[src/rtl/game_sequencer_if.sv]
// game_sequencer_if: frame timer / datapath handshake bundle around the frame sequencer.
interface game_sequencer_if #(
  parameter int NUM_SPRITES = 4,
  parameter int IDX_W = 4
);
  logic frame_tick;
  logic pause;
  logic [NUM_SPRITES-1:0] sprite_en;
  logic collide_done;
  logic map_done;
  logic sprite_done;
  logic [3:0] state;
  logic init;
  logic idle;
  logic gen_move;
  logic check_collide;
  logic apply_act_link;
  logic move_enemies;
  logic draw_map;
  logic draw_sprite;
  logic [IDX_W-1:0] sprite_idx;
  logic [15:0] frame_count;
  logic tick_pending;
  logic overrun;
  logic timeout_err;
  modport master (
    output frame_tick, pause, sprite_en, collide_done, map_done, sprite_done,
    input state, init, idle, gen_move, check_collide, apply_act_link, move_enemies,
    input draw_map, draw_sprite, sprite_idx, frame_count, tick_pending, overrun, timeout_err
  );
  modport slave (
    input frame_tick, pause, sprite_en, collide_done, map_done, sprite_done,
    output state, init, idle, gen_move, check_collide, apply_act_link, move_enemies,
    output draw_map, draw_sprite, sprite_idx, frame_count, tick_pending, overrun, timeout_err
  );
endinterface

[src/rtl/game_sequencer.sv]
// game_sequencer: Moore FSM ordering per-frame phases with sprite iteration, tick latch and watchdog.
module game_sequencer #(
  parameter int NUM_SPRITES = 4,
  parameter int IDX_W = 4,
  parameter int TIMEOUT = 65535,
  parameter int TO_W = 16
) (
  input logic clock,
  input logic reset,
  game_sequencer_if.slave bus
);
  typedef enum logic [3:0] {
    INIT = 4'd0, IDLE = 4'd1, GEN = 4'd2, COLL = 4'd3,
    LINK = 4'd4, MOVE = 4'd5, MAP = 4'd6, SPRITE = 4'd7
  } state_t;
  state_t state_q, state_d;
  logic [IDX_W-1:0] idx_q, idx_d, lo_idx, hi_idx;
  logic [NUM_SPRITES-1:0] mask_q, mask_d;
  logic [15:0] fc_q, fc_d;
  logic [TO_W-1:0] wd_q, wd_d;
  logic pend_q, pend_d, ovr_q, ovr_d, terr_q, terr_d;
  logic hi_ok, waiting, done, expire, adv, tick;
  assign tick = bus.frame_tick;
  assign waiting = state_q inside {COLL, MAP, SPRITE};
  assign done = (state_q == COLL && bus.collide_done) || (state_q == MAP && bus.map_done) ||
                (state_q == SPRITE && bus.sprite_done);
  assign expire = waiting && !done && wd_q == TO_W'(TIMEOUT - 1);
  assign adv = done || expire;
  // Descending scan leaves the lowest qualifying bit in each result.
  always_comb begin
    lo_idx = '0;
    hi_idx = '0;
    hi_ok = 1'b0;
    for (int i = NUM_SPRITES - 1; i >= 0; i--) begin
      if (bus.sprite_en[i]) lo_idx = IDX_W'(i);
      if (mask_q[i] && IDX_W'(i) > idx_q) begin
        hi_idx = IDX_W'(i);
        hi_ok = 1'b1;
      end
    end
  end
  always_comb begin
    state_d = state_q;
    idx_d = idx_q;
    mask_d = mask_q;
    fc_d = fc_q;
    pend_d = state_q == IDLE ? 1'b0 : pend_q | tick;
    ovr_d = ovr_q | (state_q != IDLE && tick && pend_q);
    terr_d = terr_q | expire;
    case (state_q)
      INIT: state_d = MAP;
      IDLE: if (tick || pend_q) state_d = bus.pause ? MAP : GEN;
      GEN: state_d = COLL;
      COLL: if (adv) state_d = LINK;
      LINK: state_d = MOVE;
      MOVE: state_d = MAP;
      MAP: if (adv) begin
        mask_d = bus.sprite_en;
        if (|bus.sprite_en) begin
          state_d = SPRITE;
          idx_d = lo_idx;
        end else begin
          state_d = IDLE;
          fc_d = fc_q + 16'd1;
        end
      end
      SPRITE: if (adv) begin
        if (hi_ok) idx_d = hi_idx;
        else begin
          state_d = IDLE;
          fc_d = fc_q + 16'd1;
        end
      end
      default: state_d = IDLE;
    endcase
    wd_d = (waiting && state_d == state_q && idx_d == idx_q) ? wd_q + TO_W'(1) : '0;
  end
  always_ff @(posedge clock) begin
    if (reset) begin
      state_q <= INIT;
      idx_q <= '0;
      mask_q <= '0;
      fc_q <= '0;
      wd_q <= '0;
      pend_q <= 1'b0;
      ovr_q <= 1'b0;
      terr_q <= 1'b0;
    end else begin
      state_q <= state_d;
      idx_q <= idx_d;
      mask_q <= mask_d;
      fc_q <= fc_d;
      wd_q <= wd_d;
      pend_q <= pend_d;
      ovr_q <= ovr_d;
      terr_q <= terr_d;
    end
  end
  assign bus.state = state_q;
  assign bus.init = state_q == INIT;
  assign bus.idle = state_q == IDLE;
  assign bus.gen_move = state_q == GEN;
  assign bus.check_collide = state_q == COLL;
  assign bus.apply_act_link = state_q == LINK;
  assign bus.move_enemies = state_q == MOVE;
  assign bus.draw_map = state_q == MAP;
  assign bus.draw_sprite = state_q == SPRITE;
  assign bus.sprite_idx = idx_q;
  assign bus.frame_count = fc_q;
  assign bus.tick_pending = pend_q;
  assign bus.overrun = ovr_q;
  assign bus.timeout_err = terr_q;
endmodule

[src/flat_wrapper.sv]
// flat-port wrapper written by rule: the top's interface ports become plain ports
module game_sequencer_flat 
#(
  parameter int NUM_SPRITES = 4,
  parameter int IDX_W = 4,
  parameter int TIMEOUT = 65535,
  parameter int TO_W = 16
)
  (clock, reset, bus_frame_tick, bus_pause, bus_sprite_en, bus_collide_done, bus_map_done, bus_sprite_done, bus_state, bus_init, bus_idle, bus_gen_move, bus_check_collide, bus_apply_act_link, bus_move_enemies, bus_draw_map, bus_draw_sprite, bus_sprite_idx, bus_frame_count, bus_tick_pending, bus_overrun, bus_timeout_err);
  game_sequencer_if #(.NUM_SPRITES(NUM_SPRITES), .IDX_W(IDX_W)) bus_i ();
  input logic clock;
  input logic reset;
  input wire logic [$bits(bus_i.frame_tick)-1:0] bus_frame_tick;
  input wire logic [$bits(bus_i.pause)-1:0] bus_pause;
  input wire logic [$bits(bus_i.sprite_en)-1:0] bus_sprite_en;
  input wire logic [$bits(bus_i.collide_done)-1:0] bus_collide_done;
  input wire logic [$bits(bus_i.map_done)-1:0] bus_map_done;
  input wire logic [$bits(bus_i.sprite_done)-1:0] bus_sprite_done;
  output wire logic [$bits(bus_i.state)-1:0] bus_state;
  output wire logic [$bits(bus_i.init)-1:0] bus_init;
  output wire logic [$bits(bus_i.idle)-1:0] bus_idle;
  output wire logic [$bits(bus_i.gen_move)-1:0] bus_gen_move;
  output wire logic [$bits(bus_i.check_collide)-1:0] bus_check_collide;
  output wire logic [$bits(bus_i.apply_act_link)-1:0] bus_apply_act_link;
  output wire logic [$bits(bus_i.move_enemies)-1:0] bus_move_enemies;
  output wire logic [$bits(bus_i.draw_map)-1:0] bus_draw_map;
  output wire logic [$bits(bus_i.draw_sprite)-1:0] bus_draw_sprite;
  output wire logic [$bits(bus_i.sprite_idx)-1:0] bus_sprite_idx;
  output wire logic [$bits(bus_i.frame_count)-1:0] bus_frame_count;
  output wire logic [$bits(bus_i.tick_pending)-1:0] bus_tick_pending;
  output wire logic [$bits(bus_i.overrun)-1:0] bus_overrun;
  output wire logic [$bits(bus_i.timeout_err)-1:0] bus_timeout_err;
  assign bus_i.frame_tick = bus_frame_tick;
  assign bus_i.pause = bus_pause;
  assign bus_i.sprite_en = bus_sprite_en;
  assign bus_i.collide_done = bus_collide_done;
  assign bus_i.map_done = bus_map_done;
  assign bus_i.sprite_done = bus_sprite_done;
  assign bus_state = bus_i.state;
  assign bus_init = bus_i.init;
  assign bus_idle = bus_i.idle;
  assign bus_gen_move = bus_i.gen_move;
  assign bus_check_collide = bus_i.check_collide;
  assign bus_apply_act_link = bus_i.apply_act_link;
  assign bus_move_enemies = bus_i.move_enemies;
  assign bus_draw_map = bus_i.draw_map;
  assign bus_draw_sprite = bus_i.draw_sprite;
  assign bus_sprite_idx = bus_i.sprite_idx;
  assign bus_frame_count = bus_i.frame_count;
  assign bus_tick_pending = bus_i.tick_pending;
  assign bus_overrun = bus_i.overrun;
  assign bus_timeout_err = bus_i.timeout_err;
  game_sequencer #(.NUM_SPRITES(NUM_SPRITES), .IDX_W(IDX_W), .TIMEOUT(TIMEOUT), .TO_W(TO_W)) u_core (.clock(clock), .reset(reset), .bus(bus_i));
endmodule
[config.mk]
export PLATFORM = asap7
export DESIGN_NAME = game_sequencer_flat
export DESIGN_NICKNAME = d
export VERILOG_FILES = /design/src/rtl/game_sequencer_if.sv /design/src/rtl/game_sequencer.sv /design/src/flat_wrapper.sv
export SDC_FILE = /design/constraint.sdc
export NUM_CORES = 1
export LEC_CHECK = 0
export ABC_AREA = 1
export CAP_MARGIN = 10
export CORE_MARGIN = 1
export CORE_UTILIZATION = 65
export CORNER = WC
export CTS_BUF_LIST = BUFx4_ASAP7_75t_R
export DETAILED_ROUTE_END_ITERATION = 12
export DONT_BUFFER_PORTS = 1
export GPL_ROUTABILITY_DRIVEN = 0
export MAX_ROUTING_LAYER = M5
export PLACE_DENSITY = 0.87
export SYNTH_ARGS = -nofsm -noshare
export SYNTH_HDL_FRONTEND = slang
export SYNTH_SLANG_ARGS = --single-unit
[constraint.sdc]
# times in ps, capacitances in fF
create_clock -name clock -period 635 [get_ports clock]
set_input_delay 63.5 -clock clock [delete_from_list [all_inputs] [get_ports clock]]
set_output_delay 63.5 -clock clock [all_outputs]
set_load 1 [all_outputs]
**Yosys cells after proc, flatten, opt, wreduce, memory -nomap -nowiden**

Cells that the tools add are included.

- Register bits after elaboration: 47
- Latch bits: 0
- RAM bits: 0
- Bits in read-only memories: 0
- Memories kept: 0

- Add/subtract/negate cells: 2
- Multipliers: 0
- Divide/modulo/power cells: 0
- $lt $le $gt $ge: 3
- Equal/unequal tests: 15
- Shift operators: 0
- Multiplexer cells: 28
- Bitwise gates (word level): 4
- Reductions and logical operators: 26

Operators with widths:

| cell | number |
|---|---|
| $mux 16 | 4 |
| $mux 4 | 9 |
| $add 16x1->16 const B | 2 |
| $pmux 16 s2 | 1 |
| $pmux 4 s7 | 1 |
| $eq 16x16->1 const B | 1 |
| $eq 4x3->1 const B | 4 |
| $mux 2 | 7 |
| $logic_and 1x1->1 | 12 |
| $eq 4x2->1 const B | 2 |
| $eq 4x4->1 | 2 |
| $gt 2x4->1 const A | 2 |
| $pmux 4 s2 | 1 |
| $mux 3 | 2 |
| $reduce_or 2->1 | 3 |
| $reduce_and 5->1 | 1 |
| $eq 4x1->1 const B | 1 |
| $gt 1x4->1 const A | 1 |
| $logic_not 4->1 | 1 |
| $logic_or 1x1->1 | 4 |
| $ne 2x1->1 const B | 2 |
| $ne 2x2->1 const B | 2 |
| $ne 4x1->1 const B | 1 |
| $reduce_or 4->1 | 1 |
| other kinds (7) | 11 |

**Logic depth before layout (Yosys ltp)**

Gate-level depths: netlist (run 1).

- Depth in word-level cells: 15
- Gate-level depth with buffers: 13
- Gate-level depth less buffers: 11

**Least setup slack after synthesis (run 1)**

OpenSTA, ideal clock, no wires.

- Kind: register to register
- Start point: register u_core.state_q[1], in the netlist u_core.bus.state[1]
- End point: register u_core.fc_q[13], in the netlist u_core.bus.frame_count[13]
- Library setup time: 29.9 ps
- Arrival time: 490.2 ps
- Setup slack: 114.9 ps
- Stages on the path, launching flop included: 13
- Clock period less this slack: 520.1 ps
- Cells stage by stage: DFFHQNx1 BUFx6f NOR2x2 AND2x4 NAND2x2 NAND3x1 NOR2x2 OAI21x1 AND3x1 BUFx3 BUFx6f OAI21x1 AOI21x1

RTL lines:

| what | RTL line | source |
|---|---|---|
| from (decl) | game_sequencer.sv:16 | `state_t state_q, state_d;` |
| from (signal assigned) | game_sequencer.sv:89 | `state_q <= state_d;` |
| $eq 4x3->1 * | -- |  |
| via bus_draw_sprite | flat_wrapper.sv:27 | `output wire logic [$bits(bus_i.draw_sprite)-1:0] bus_draw_sprite;` |
| $logic_and 1x1->1 | game_sequencer.sv:26 | `(state_q == SPRITE && bus.sprite_done);` |
| $logic_or 1x1->1 | game_sequencer.sv:25 | `assign done = (state_q == COLL && bus.collide_done) \|\| (state_q == MAP && bus.map_done) \|\|` |
| $logic_not 1->1 | game_sequencer.sv:27 | `assign expire = waiting && !done && wd_q == TO_W'(TIMEOUT - 1);` |
| $logic_and 1x1->1 (2 in a row) | game_sequencer.sv:27 |  |
| $logic_or 1x1->1 | game_sequencer.sv:28 | `assign adv = done \|\| expire;` |
| $ne 2x1->1 (no source line) | -- |  |
| $reduce_and 5->1 (no source line) | -- |  |
| to (signal assigned) | game_sequencer.sv:83 | `fc_q <= '0;` |
| to (signal assigned) | game_sequencer.sv:92 | `fc_q <= fc_d;` |
| to (decl) | game_sequencer.sv:19 | `logic [15:0] fc_q, fc_d;` |

The timed path passes the listed nets; every way through them passes the cells marked *.
A chain may end at the register's enable or synchronous reset.

**Worst setup path after layout (run 1)**

- Start point: register u_core.state_q[0], in the netlist u_core.bus.state[0]
- End point: register u_core.wd_q[7]

- Word-level cells in the longest chain between the ends: 15

RTL lines:

| what | RTL line | source |
|---|---|---|
| $eq 4x2->1 / $eq 4x3->1 (equally long branches) | game_sequencer.sv:24, game_sequencer.sv:25, game_sequencer.sv:50 |  |
| $logic_and 1x1->1 | game_sequencer.sv:25 |  |
| $logic_or 1x1->1 (2 in a row) | game_sequencer.sv:25 |  |
| $logic_not 1->1 | game_sequencer.sv:27 |  |
| $logic_and 1x1->1 (2 in a row) | game_sequencer.sv:27 |  |
| $logic_or 1x1->1 | game_sequencer.sv:28 |  |
| $mux 4 (on tied branches) | game_sequencer.sv:54, game_sequencer.sv:67, game_sequencer.sv:57 |  |
| $pmux 4 s7 | game_sequencer.sv:50 | `case (state_q)` |
| $eq 4x4->1 | game_sequencer.sv:76 | `wd_d = (waiting && state_d == state_q && idx_d == idx_q) ? wd_q + TO_W'(1) : '0;` |
| $logic_and 1x1->1 | game_sequencer.sv:76 |  |
| $logic_and 1x1->1 * | game_sequencer.sv:76 |  |
| $not 1->1 (no source line) * | -- |  |
| $reduce_or 2->1 (no source line) * | -- |  |
| to (signal assigned) | game_sequencer.sv:93 | `wd_q <= wd_d;` |
| to (decl) | game_sequencer.sv:20 | `logic [TO_W-1:0] wd_q, wd_d;` |

Mark *: on every way between the ends. The rest lies on a longest branch, timed or not.

==> results_dict.tcl, run 1 <==
set metrics [dict create \
    status "completed" \
    grt_usage 0.109 \
    ff2ff_path_depth 11 \
    finalMaxSlewViolations 0 \
    synthArstFlopShare 0 \
    start_util 0.678 \
    syn_nets 374 \
    cap_viol_max_count 0 \
    worstPathCellList "BUFx2, NAND3x1, NAND2x1, NOR2x2, AOI21x1, OAI21x1, NAND2x1, NOR2x1, NAND2x2, BUFx5, NOR3x1" \
    yosysWarnings 1 \
    totalWireLength_um 719 \
    postCtsSetupRepairBufs 0 \
    ys_seq_elements 45 \
    syn_to_final_growth_pct 2.20 \
    drt-initial-drc-count 59 \
    clkLatencyLatePin_ps 82 \
    ios 46 \
    io_buffers 0 \
    maxSlewHeadroom 0.528 \
    critPathMostFrequentCell "NAND2x1" \
    drtPass1Iterations 4 \
    cp-start-kind "flip-flop" \
    cts_resized 0 \
    leakage_nw 536 \
    ys.flop_type "DFFHQNx1" \
    worstSetupPathType "reg -> reg" \
    yosysMostFrequentCell "INVx1" \
    synth_commonest_cells "INVx1, DFFHQNx1, NAND2x1, NOR2x1, AOI21x1" \
    crit_path_end_kind "flip-flop" \
    yosysTopAreaCell "DFFHQNx1" \
    die_area_um2 108 \
    worstHoldStart "bus_frame_tick" \
    p_per_area_nw_per_um2 4260 \
    final.period_utilization 0.929 \
    cts_tree "done" \
    holdPathStages 2 \
    wl_per_cell_um 1.72 \
    clockRootBuffer "BUFx4" \
    clkSlewWorstSetupHoldPaths_ps 37 \
    tightest_slew_ps 151 \
    placed_cell_area_um2 45.9 \
    max_stage_delay_ps 133 \
    crit_fanout 16 \
    whs_ps 12.2 \
    max-clock-path-buffers 2 \
    drive_gt1_frac 0.210 \
    fin_nets 368 \
    fill_cells 325 \
    synth_top_area_share 0.287 \
    synthTopCellsByArea "DFFHQNx1, NAND2x1, AOI21x1, NOR3x2, NOR2x1" \
    dr_total_vias 2797 \
    grt_overflow 0 \
    clock.fmax_mhz 1700 \
    worstPathArrival_ps 665 \
    drc 0 \
    die_h_um 10.4 \
    crit_path_start "u_core.bus.state[0]" \
    ys_seq_area_frac 0.287 \
    final_area_um2 46.7 \
    coreArea_um2 67.4 \
    rsz0062_at_grt "false" \
    whs_endpoint "u_core.bus.overrun" \
    fin_skew_ps 5.15 \
    grt_pass1_vias 2692 \
    setup_viol 0 \
    netlist_area_um2 45.7 \
    synth_cell_type_count 32 \
    ir_drop_uv 1560 \
    worstReg2RegStart "u_core.bus.state[0]" \
    cp.required_ps 710 \
    post-route-min-period_ps 590 \
    ant_nets 0 \
    rows 30 \
    cts_sinks 45 \
    cp_slowest_cell "DFFHQNx1" \
    syn_area_per_cell_um2 0.126 \
    min_path_type "in -> reg" \
    grt_first_pass_wirelength_mm 1.21 \
    syn_inst 363 \
    grt_start_max_net_pins 20 \
    via_per_inst 6.71 \
    ctsHtreeMaxLevel 2 \
    hpwl_um 573 \
    tns_ps 0 \
    die_w_um 10.4 \
    r2r_end "u_core.wd_q[7]" \
    rrSetupSlack_ps 45 \
    n_antenna_cell 0 \
    numCtsBuffers 5 \
    finalHoldViolCount 0 \
]
## cell usage in the layout (no fill, tap or decap), types with 5 or more instances in the layout
cell type and count:
AOI21x1 28, XOR2x2 14, OA21x2 7, DFFHQNx1 45, BUFx4 6, AND3x1 16
NOR3x2 10, XNOR2x2 6, INVx1 52, NAND3x1 7, AND2x2 10, NOR2x1 33
NOR3x1 12, NAND2x1 38, OAI21x1 15, AO21x1 23, BUFx2 5, OR3x1 5
## per-layer routing
metal  GRT usage  wire, um
M2         0.179       262
M3         0.172       350
M4        0.0353        84
M5        0.0178        22
M6             -         0
M7             -         0
## sequential cells by signal, summed over array words and instances, names as in the netlist
| register | count |
|---|---|
| u_core.bus.frame_count | 16 |
| u_core.wd_q | 16 |
| u_core.bus.sprite_idx | 4 |
| u_core.bus.state | 3 |
| u_core.mask_q | 3 |
| u_core.bus.overrun | 1 |
| u_core.bus.tick_pending | 1 |
| u_core.bus.timeout_err | 1 |
## worst max path at each step
stage,to,depth (start not counted)
finish,u_core.wd_q[7],11
global route,u_core.wd_q[7],12
CTS,u_core.wd_q[7],11
detailed placement,u_core.wd_q[7],12
global placement,u_core.wd_q[5],11
floorplan,u_core.bus.frame_count[13],12
## area by class of cell
type	count	area [um^2]	share of cell area
inverter	55	2.45	0.0525
clock buffer	6	0.612	0.0131
clock inverter	1	0.0583	0.00125
tap	60	1.75	0.0375
multi-input combinational	241	28.0	0.599
tie	1	0.0437	0.000937
timing repair buffer	8	0.685	0.0147
sequential	45	13.1	0.281
## logic make-up after synthesis
logic type,synth area share
buffers and inverters,0.0996
DFF,0.287
xor gates and xnor gates,0.0702
and+or+nand+nor,0.358
AOI/OAI and AO/OA,0.184
other,0.000958
## what timing repair did
item / 4_1_cts / 5_1_grt
hold buffers: 1 / 0
setup endpoints to repair: 0 / 0
hold endpoints to repair: 16 / 0
## metrics by stage
| stage | total power (W) | cells | worst slack (ps) | util |
|---|---|---|---|---|
| 2_1_floorplan | 0.000169 | 363 | 115 | - |
| 3_3_place_gp | 0.000166 | 409 | 70.3 | 0.682 |
| 3_5_place_dp | 0.000167 | 409 | 60.1 | 0.682 |
| 4_1_cts | 0.000199 | 417 | 49.6 | 0.693 |
| 5_1_grt | 0.000205 | 417 | 26.8 | 0.693 |
| 6_report | 0.000199 | 417 | 45.3 | 0.693 |
## critical path, delay by kind of cell (launching register included)
kind | cells | cell delay, ps
and+or+nand+nor | 7 | 212
AOI/OAI and AO/OA | 2 | 89
DFF | 1 | 133
buffers and inverters | 2 | 138
## power by group
group	leakage [nW]	internal, W	switching, W	total [W]
Combinational	411	0.0000278	0.0000582	0.0000864
Clock	10.6	0.0000137	0.0000202	0.0000339
Sequential	115	0.0000724	0.00000609	0.0000786
Note: power is estimated with default switching activity, not from simulation.
==> inputs of run 2 (changes only) <==
--- a/config.mk
+++ b/config.mk
@@ -8,14 +8,14 @@
 export ABC_AREA = 1
 export CAP_MARGIN = 10
 export CORE_MARGIN = 1
-export CORE_UTILIZATION = 65
+export CORE_UTILIZATION = 63
 export CORNER = WC
-export CTS_BUF_LIST = BUFx4_ASAP7_75t_R
+export CTS_BUF_LIST = BUFx4_ASAP7_75t_R BUFx8_ASAP7_75t_R BUFx16f_ASAP7_75t_R
 export DETAILED_ROUTE_END_ITERATION = 12
 export DONT_BUFFER_PORTS = 1
 export GPL_ROUTABILITY_DRIVEN = 0
 export MAX_ROUTING_LAYER = M5
-export PLACE_DENSITY = 0.87
+export PLACE_DENSITY = 0.84
 export SYNTH_ARGS = -nofsm -noshare
 export SYNTH_HDL_FRONTEND = slang
 export SYNTH_SLANG_ARGS = --single-unit
==> run 2 against run 1 <==
Global-route usage decreased by 0.84 points. Total power grew 0.27%. Critical path depth decreased by 1. Sequential share of layout area decreased by 0.21 points. Non-clock buffer count up 2. Critical path type unchanged. Critical endpoint is now u_core.bus.frame_count[9].
==> results_dict.tcl, run 2 (same netlist as run 1, synthesis figures left out) <==
set metrics [dict create \
    status "completed" \
    final_common_cell "INVx1" \
    die_h_um 10.5 \
    worstSetupPathType "reg -> reg" \
    gr-usage-m4 0.0242 \
    setup_viol 0 \
    totalWireLength_um 673 \
    rsz0062_at_grt "false" \
    die_w_um 10.5 \
    placed_cells 411 \
    post-route-min-period_ps 568 \
    grt_start_max_net_pins 20 \
    grt_pass1_vias 2678 \
    crit_family "simple AND/OR/NAND/NOR gates" \
    grt_usage 0.100 \
    drt-initial-drc-count 19 \
    final_area_um2 47.0 \
    maxSlewHeadroom 0.532 \
    crit_path_end_kind "flip-flop" \
    final_cell_mix "INVx1, DFFHQNx1, NAND2x1, NOR2x1, AOI21x1" \
    n_antenna_cell 0 \
    fill_cells 375 \
    via_per_inst 6.59 \
    finalHoldViolCount 0 \
    fin_nets 370 \
    cp_slowest_cell "DFFHQNx1" \
    power_w 0.000199 \
    cp-start-kind "flip-flop" \
    cp.required_ps 695 \
    grt_first_pass_wirelength_mm 1.14 \
    clockRootBuffer "BUFx4" \
    min_path_type "in -> reg" \
    ios 46 \
    worstPathCellList "NOR2x2, AND2x4, NAND2x2, NAND3x1, NOR2x2, OAI21x1, AND3x1, BUFx3, OAI21x1, AOI21x1" \
    grtUsagem3 0.155 \
    ir_drop_uv 1910 \
    drive_gt1_frac 0.217 \
    grt_overflow 0 \
    dr_total_vias 2783 \
    final_cells 422 \
    p_per_area_nw_per_um2 4240 \
    crit_fanout 19 \
    cts_sinks 45 \
    die_area_um2 111 \
    tns_ps 0 \
    register_area_um2 13.1 \
    placed_cell_area_um2 46.0 \
    coreArea_um2 71.0 \
    drc 0 \
    worstPathArrival_ps 629 \
    drtPass1Iterations 3 \
    clock.fmax_mhz 1760 \
    hpwl_um 519 \
    numCtsBuffers 5 \
    final.period_utilization 0.895 \
    syn_to_final_growth_pct 2.97 \
    use_m2 0.169 \
    cts_tree "done" \
    rows 31 \
    clkSlewWorstSetupHoldPaths_ps 38 \
    ant_nets 0 \
    cp_num_buf_inv 1 \
    leakage_nw 545 \
    ctsHtreeMaxLevel 2 \
    cap_viol_max_count 0 \
    finalMaxSlewViolations 0 \
    start_util 0.644 \
    wl_per_cell_um 1.59 \
    cts_resized 0 \
    io_buffers 0 \
    max_stage_delay_ps 135 \
    multi_input_area_um2 28.0 \
    busiest_layer "M2" \
    max-clock-path-buffers 2 \
    fin_skew_ps 5.81 \
    tightest_slew_ps 150 \
    clkLatencyLatePin_ps 83 \
]
-- run 2: worst reg2reg max path: stages, from the launching register on --
cell and delay, ps:
DFFHQNx1 135, NOR2x2 49, AND2x4 49, NAND2x2 20, NAND3x1 44, NOR2x2 45
OAI21x1 37, AND3x1 44, BUFx3 68, OAI21x1 37, AOI21x1 21
-- run 2: per-layer routing --
| layer | vias to the layer above | wire (um) | part of all wire |
|---|---|---|---|
| M1 | 1137 | - | - |
| M7 | - | 0 | 0 |
| M6 | 0 | 0 | 0 |
| M4 | 38 | 59 | 0.088 |
| M2 | 1471 | 267 | 0.40 |
| M3 | 137 | 318 | 0.47 |
| M5 | 0 | 28 | 0.042 |
-- run 2: report_power, final --
part            total, W  switching [W]  internal, W
combinational  0.0000882      0.0000593    0.0000286
sequential     0.0000774     0.00000501    0.0000723
clock          0.0000338      0.0000212    0.0000126
total           0.000199      0.0000855     0.000113
-- run 2: area by class of cell --
cell class,instances,share of cell area
multi-input cells,241,0.595
flip-flops and latches,45,0.279
inverters,55,0.0521
well taps,62,0.0384
repair buffers,10,0.0198
clock buffers,5,0.0108
clock inverters,3,0.00434
tie cells,1,0.000930
-- run 2: path summary, 6_finish.rpt --
| check | from | to | slack (ps) | cells past startpoint |
|---|---|---|---|---|
| setup / recovery | u_core.bus.state[1] | u_core.bus.frame_count[9] | 67 | 10 |
| hold / removal | bus_frame_tick | u_core.bus.overrun | 10 | 2 |
| setup reg to reg | u_core.bus.state[1] | u_core.bus.frame_count[9] | 67 | 10 |
| hold reg to reg | u_core.bus.frame_count[4] | u_core.bus.frame_count[4] | 99 | 2 |
-- run 2: through the flow --
step	util	setup slack, ps	hold slack (ps)
floorplan	-	115	94.5
global placement	0.648	38.8	57.6
detailed placement	0.648	26.1	57.6
CTS	0.659	19.1	8.92
global route	0.663	46.6	7.11
finish	0.663	66.7	10.4
-- run 2: repair_timing --
| item | 4_1_cts | 5_1_grt |
|---|---|---|
| setup buffers | 0 | 2 |
| setup endpoints to repair | 0 | 16 |
| hold buffers | 1 | 0 |
| endpoints found under the hold margin | 16 | 0 |
==> inputs of run 3 (changes only) <==
--- a/config.mk
+++ b/config.mk
@@ -16,6 +16,7 @@
 export GPL_ROUTABILITY_DRIVEN = 0
 export MAX_ROUTING_LAYER = M5
 export PLACE_DENSITY = 0.84
+export REMOVE_ABC_BUFFERS = 1
 export SYNTH_ARGS = -nofsm -noshare
 export SYNTH_HDL_FRONTEND = slang
 export SYNTH_SLANG_ARGS = --single-unit
==> run 3 against run 2 <==
Routed wire length increased by 3.1%. Clock-buffer cell count is the same. Register-to-register slack lost 13 ps. Critical endpoint is now u_core.bus.frame_count[0]. Largest power group unchanged.
==> results_dict.tcl, run 3 (same netlist as run 1, synthesis figures left out) <==
set metrics [dict create \
    maxSlewHeadroom 0.496 \
    ctsHtreeMaxLevel 2 \
    hpwl_um 530 \
    die_h_um 10.5 \
    fin_nets 367 \
    io_buffers 0 \
    tightest_slew_ps 161 \
    clkSlewWorstSetupHoldPaths_ps 39 \
    register_area_um2 13.1 \
    cp.required_ps 694 \
    rows 31 \
    totalWireLength_um 694 \
    final_common_cell "INVx1" \
    crit_fanout 19 \
    die_area_um2 111 \
    drive_gt1_frac 0.208 \
    final_cells 418 \
    fin_skew_ps 5.99 \
    worstHoldStart "bus_frame_tick" \
    placed_cell_area_um2 45.9 \
    grt_usage 0.104 \
    coreArea_um2 71.0 \
    clock.fmax_mhz 1720 \
    grt_overflow 0 \
    ios 46 \
    grt_pass1_vias 2548 \
    grt_start_max_net_pins 20 \
    via_per_inst 6.65 \
    crit_path_start "u_core.bus.state[2]" \
    cts_tree "done" \
    setup_viol 0 \
    comb_power_share 0.428 \
    setup_ws_ps 54.2 \
    clkPwrFrac 0.170 \
    holdPathStages 2 \
    cts_sinks 45 \
    placed_cells 410 \
    crit_path_end_kind "flip-flop" \
    multi_input_area_um2 28.0 \
    post-route-min-period_ps 581 \
    drc 0 \
    drtPass1Iterations 2 \
    final_cell_mix "INVx1, DFFHQNx1, NAND2x1, NOR2x1, AOI21x1" \
    rsz0062_at_grt "false" \
    finalMaxSlewViolations 0 \
    cap_viol_max_count 0 \
    dr_total_vias 2780 \
    ff2ff_path_depth 10 \
    min_path_type "in -> reg" \
    r2r_end "u_core.bus.frame_count[0]" \
    internal_power_w 0.000111 \
    max-clock-path-buffers 2 \
    numCtsBuffers 5 \
    dp_slack_ps 66.0 \
    wl_per_cell_um 1.66 \
    tns_ps 0 \
    rrSetupSlack_ps 54 \
    ir_drop_uv 1850 \
    n_antenna_cell 0 \
    die_w_um 10.5 \
    status "completed" \
    finalHoldViolCount 0 \
    power_switching_w 0.0000853 \
    start_util 0.644 \
    seqPwrFrac 0.403 \
    final.period_utilization 0.915 \
    ant_nets 0 \
    fill_cells 368 \
    final_area_um2 46.6 \
    final_core_util 0.657 \
    clkLatencyLatePin_ps 83 \
    whs_endpoint "u_core.bus.overrun" \
    cts_resized 0 \
    worstPathArrival_ps 640 \
    worstSetupPathType "reg -> reg" \
    clockRootBuffer "BUFx4" \
    leakage_nw 534 \
    swShare 0.433 \
    drt-initial-drc-count 50 \
    worstReg2RegStart "u_core.bus.state[2]" \
    syn_to_final_growth_pct 2.04 \
    grt_first_pass_wirelength_mm 1.16 \
    cp-start-kind "flip-flop" \
    p_per_area_nw_per_um2 4230 \
]
[run 3: cell types whose count changed in the layout (fill, tap and decap cells not counted)]
cell,before,now
INVx3,2,1
BUFx2,6,4
BUFx3,1,2
BUFx6f,2,0
[run 3: worst max-delay path by stage]
stage	endpoint	slack, ps	cells after the start
finish	u_core.bus.frame_count[0]	54	10
global route	u_core.wd_q[8]	28	12
CTS	u_core.wd_q[8]	59	12
detailed placement	u_core.wd_q[8]	66	12
global placement	u_core.wd_q[8]	77	12
floorplan	u_core.wd_q[0]	-83	9
[run 3: layout make-up]
class / count / share of cell area
tie cells: 1 / 0.000938
well taps: 62 / 0.0388
clock inverters: 2 / 0.00282
clock buffers: 5 / 0.0109
multi-input cells: 241 / 0.600
repair buffers: 7 / 0.0125
flip-flops and latches: 45 / 0.282
inverters: 55 / 0.0525
[run 3: metal layers]
| metal | up-vias | GRT usage | routed length, um |
|---|---|---|---|
| M4 | 29 | 0.0298 | 77 |
| M2 | 1481 | 0.185 | 275 |
| M3 | 141 | 0.154 | 314 |
| M1 | 1129 | - | - |
| M5 | 0 | 0.0218 | 27 |
| M7 | - | - | 0 |
| M6 | 0 | - | 0 |
[run 3: power groups by stage]
stage                     clock [W]  sequential, W  combinational, W
final                     0.0000334      0.0000794         0.0000843
after global routing      0.0000358      0.0000799         0.0000886
after CTS                 0.0000337      0.0000793         0.0000847
after detailed placement          0      0.0000822         0.0000838
after global placement            0      0.0000821         0.0000831
after floorplan                   0      0.0000828         0.0000707
[run 3: per-stage QoR]
stage / total power (W) / hold slack, ps
4_1_cts: 0.000198 / 9.38
6_report: 0.000197 / 9.43
2_1_floorplan: 0.000153 / 54.8
3_5_place_dp: 0.000166 / 56.2
5_1_grt: 0.000204 / 6.09
3_3_place_gp: 0.000165 / 56.2
[run 3: critical path, cell delays in order, from the launching register on]
cell      delay [ps]
DFFHQNx1         132
NOR2x2            50
AND2x4            50
NAND2x2           19
NAND3x1           44
NOR2x2            47
OAI21x1           38
AND3x1            44
BUFx3             65
OAI21x1           31
AOI21x1           24
[run 3: timing repair]
item	4_1_cts	5_1_grt
setup buffers	0	0
hold buffers	1	0
hold endpoints to repair	16	0
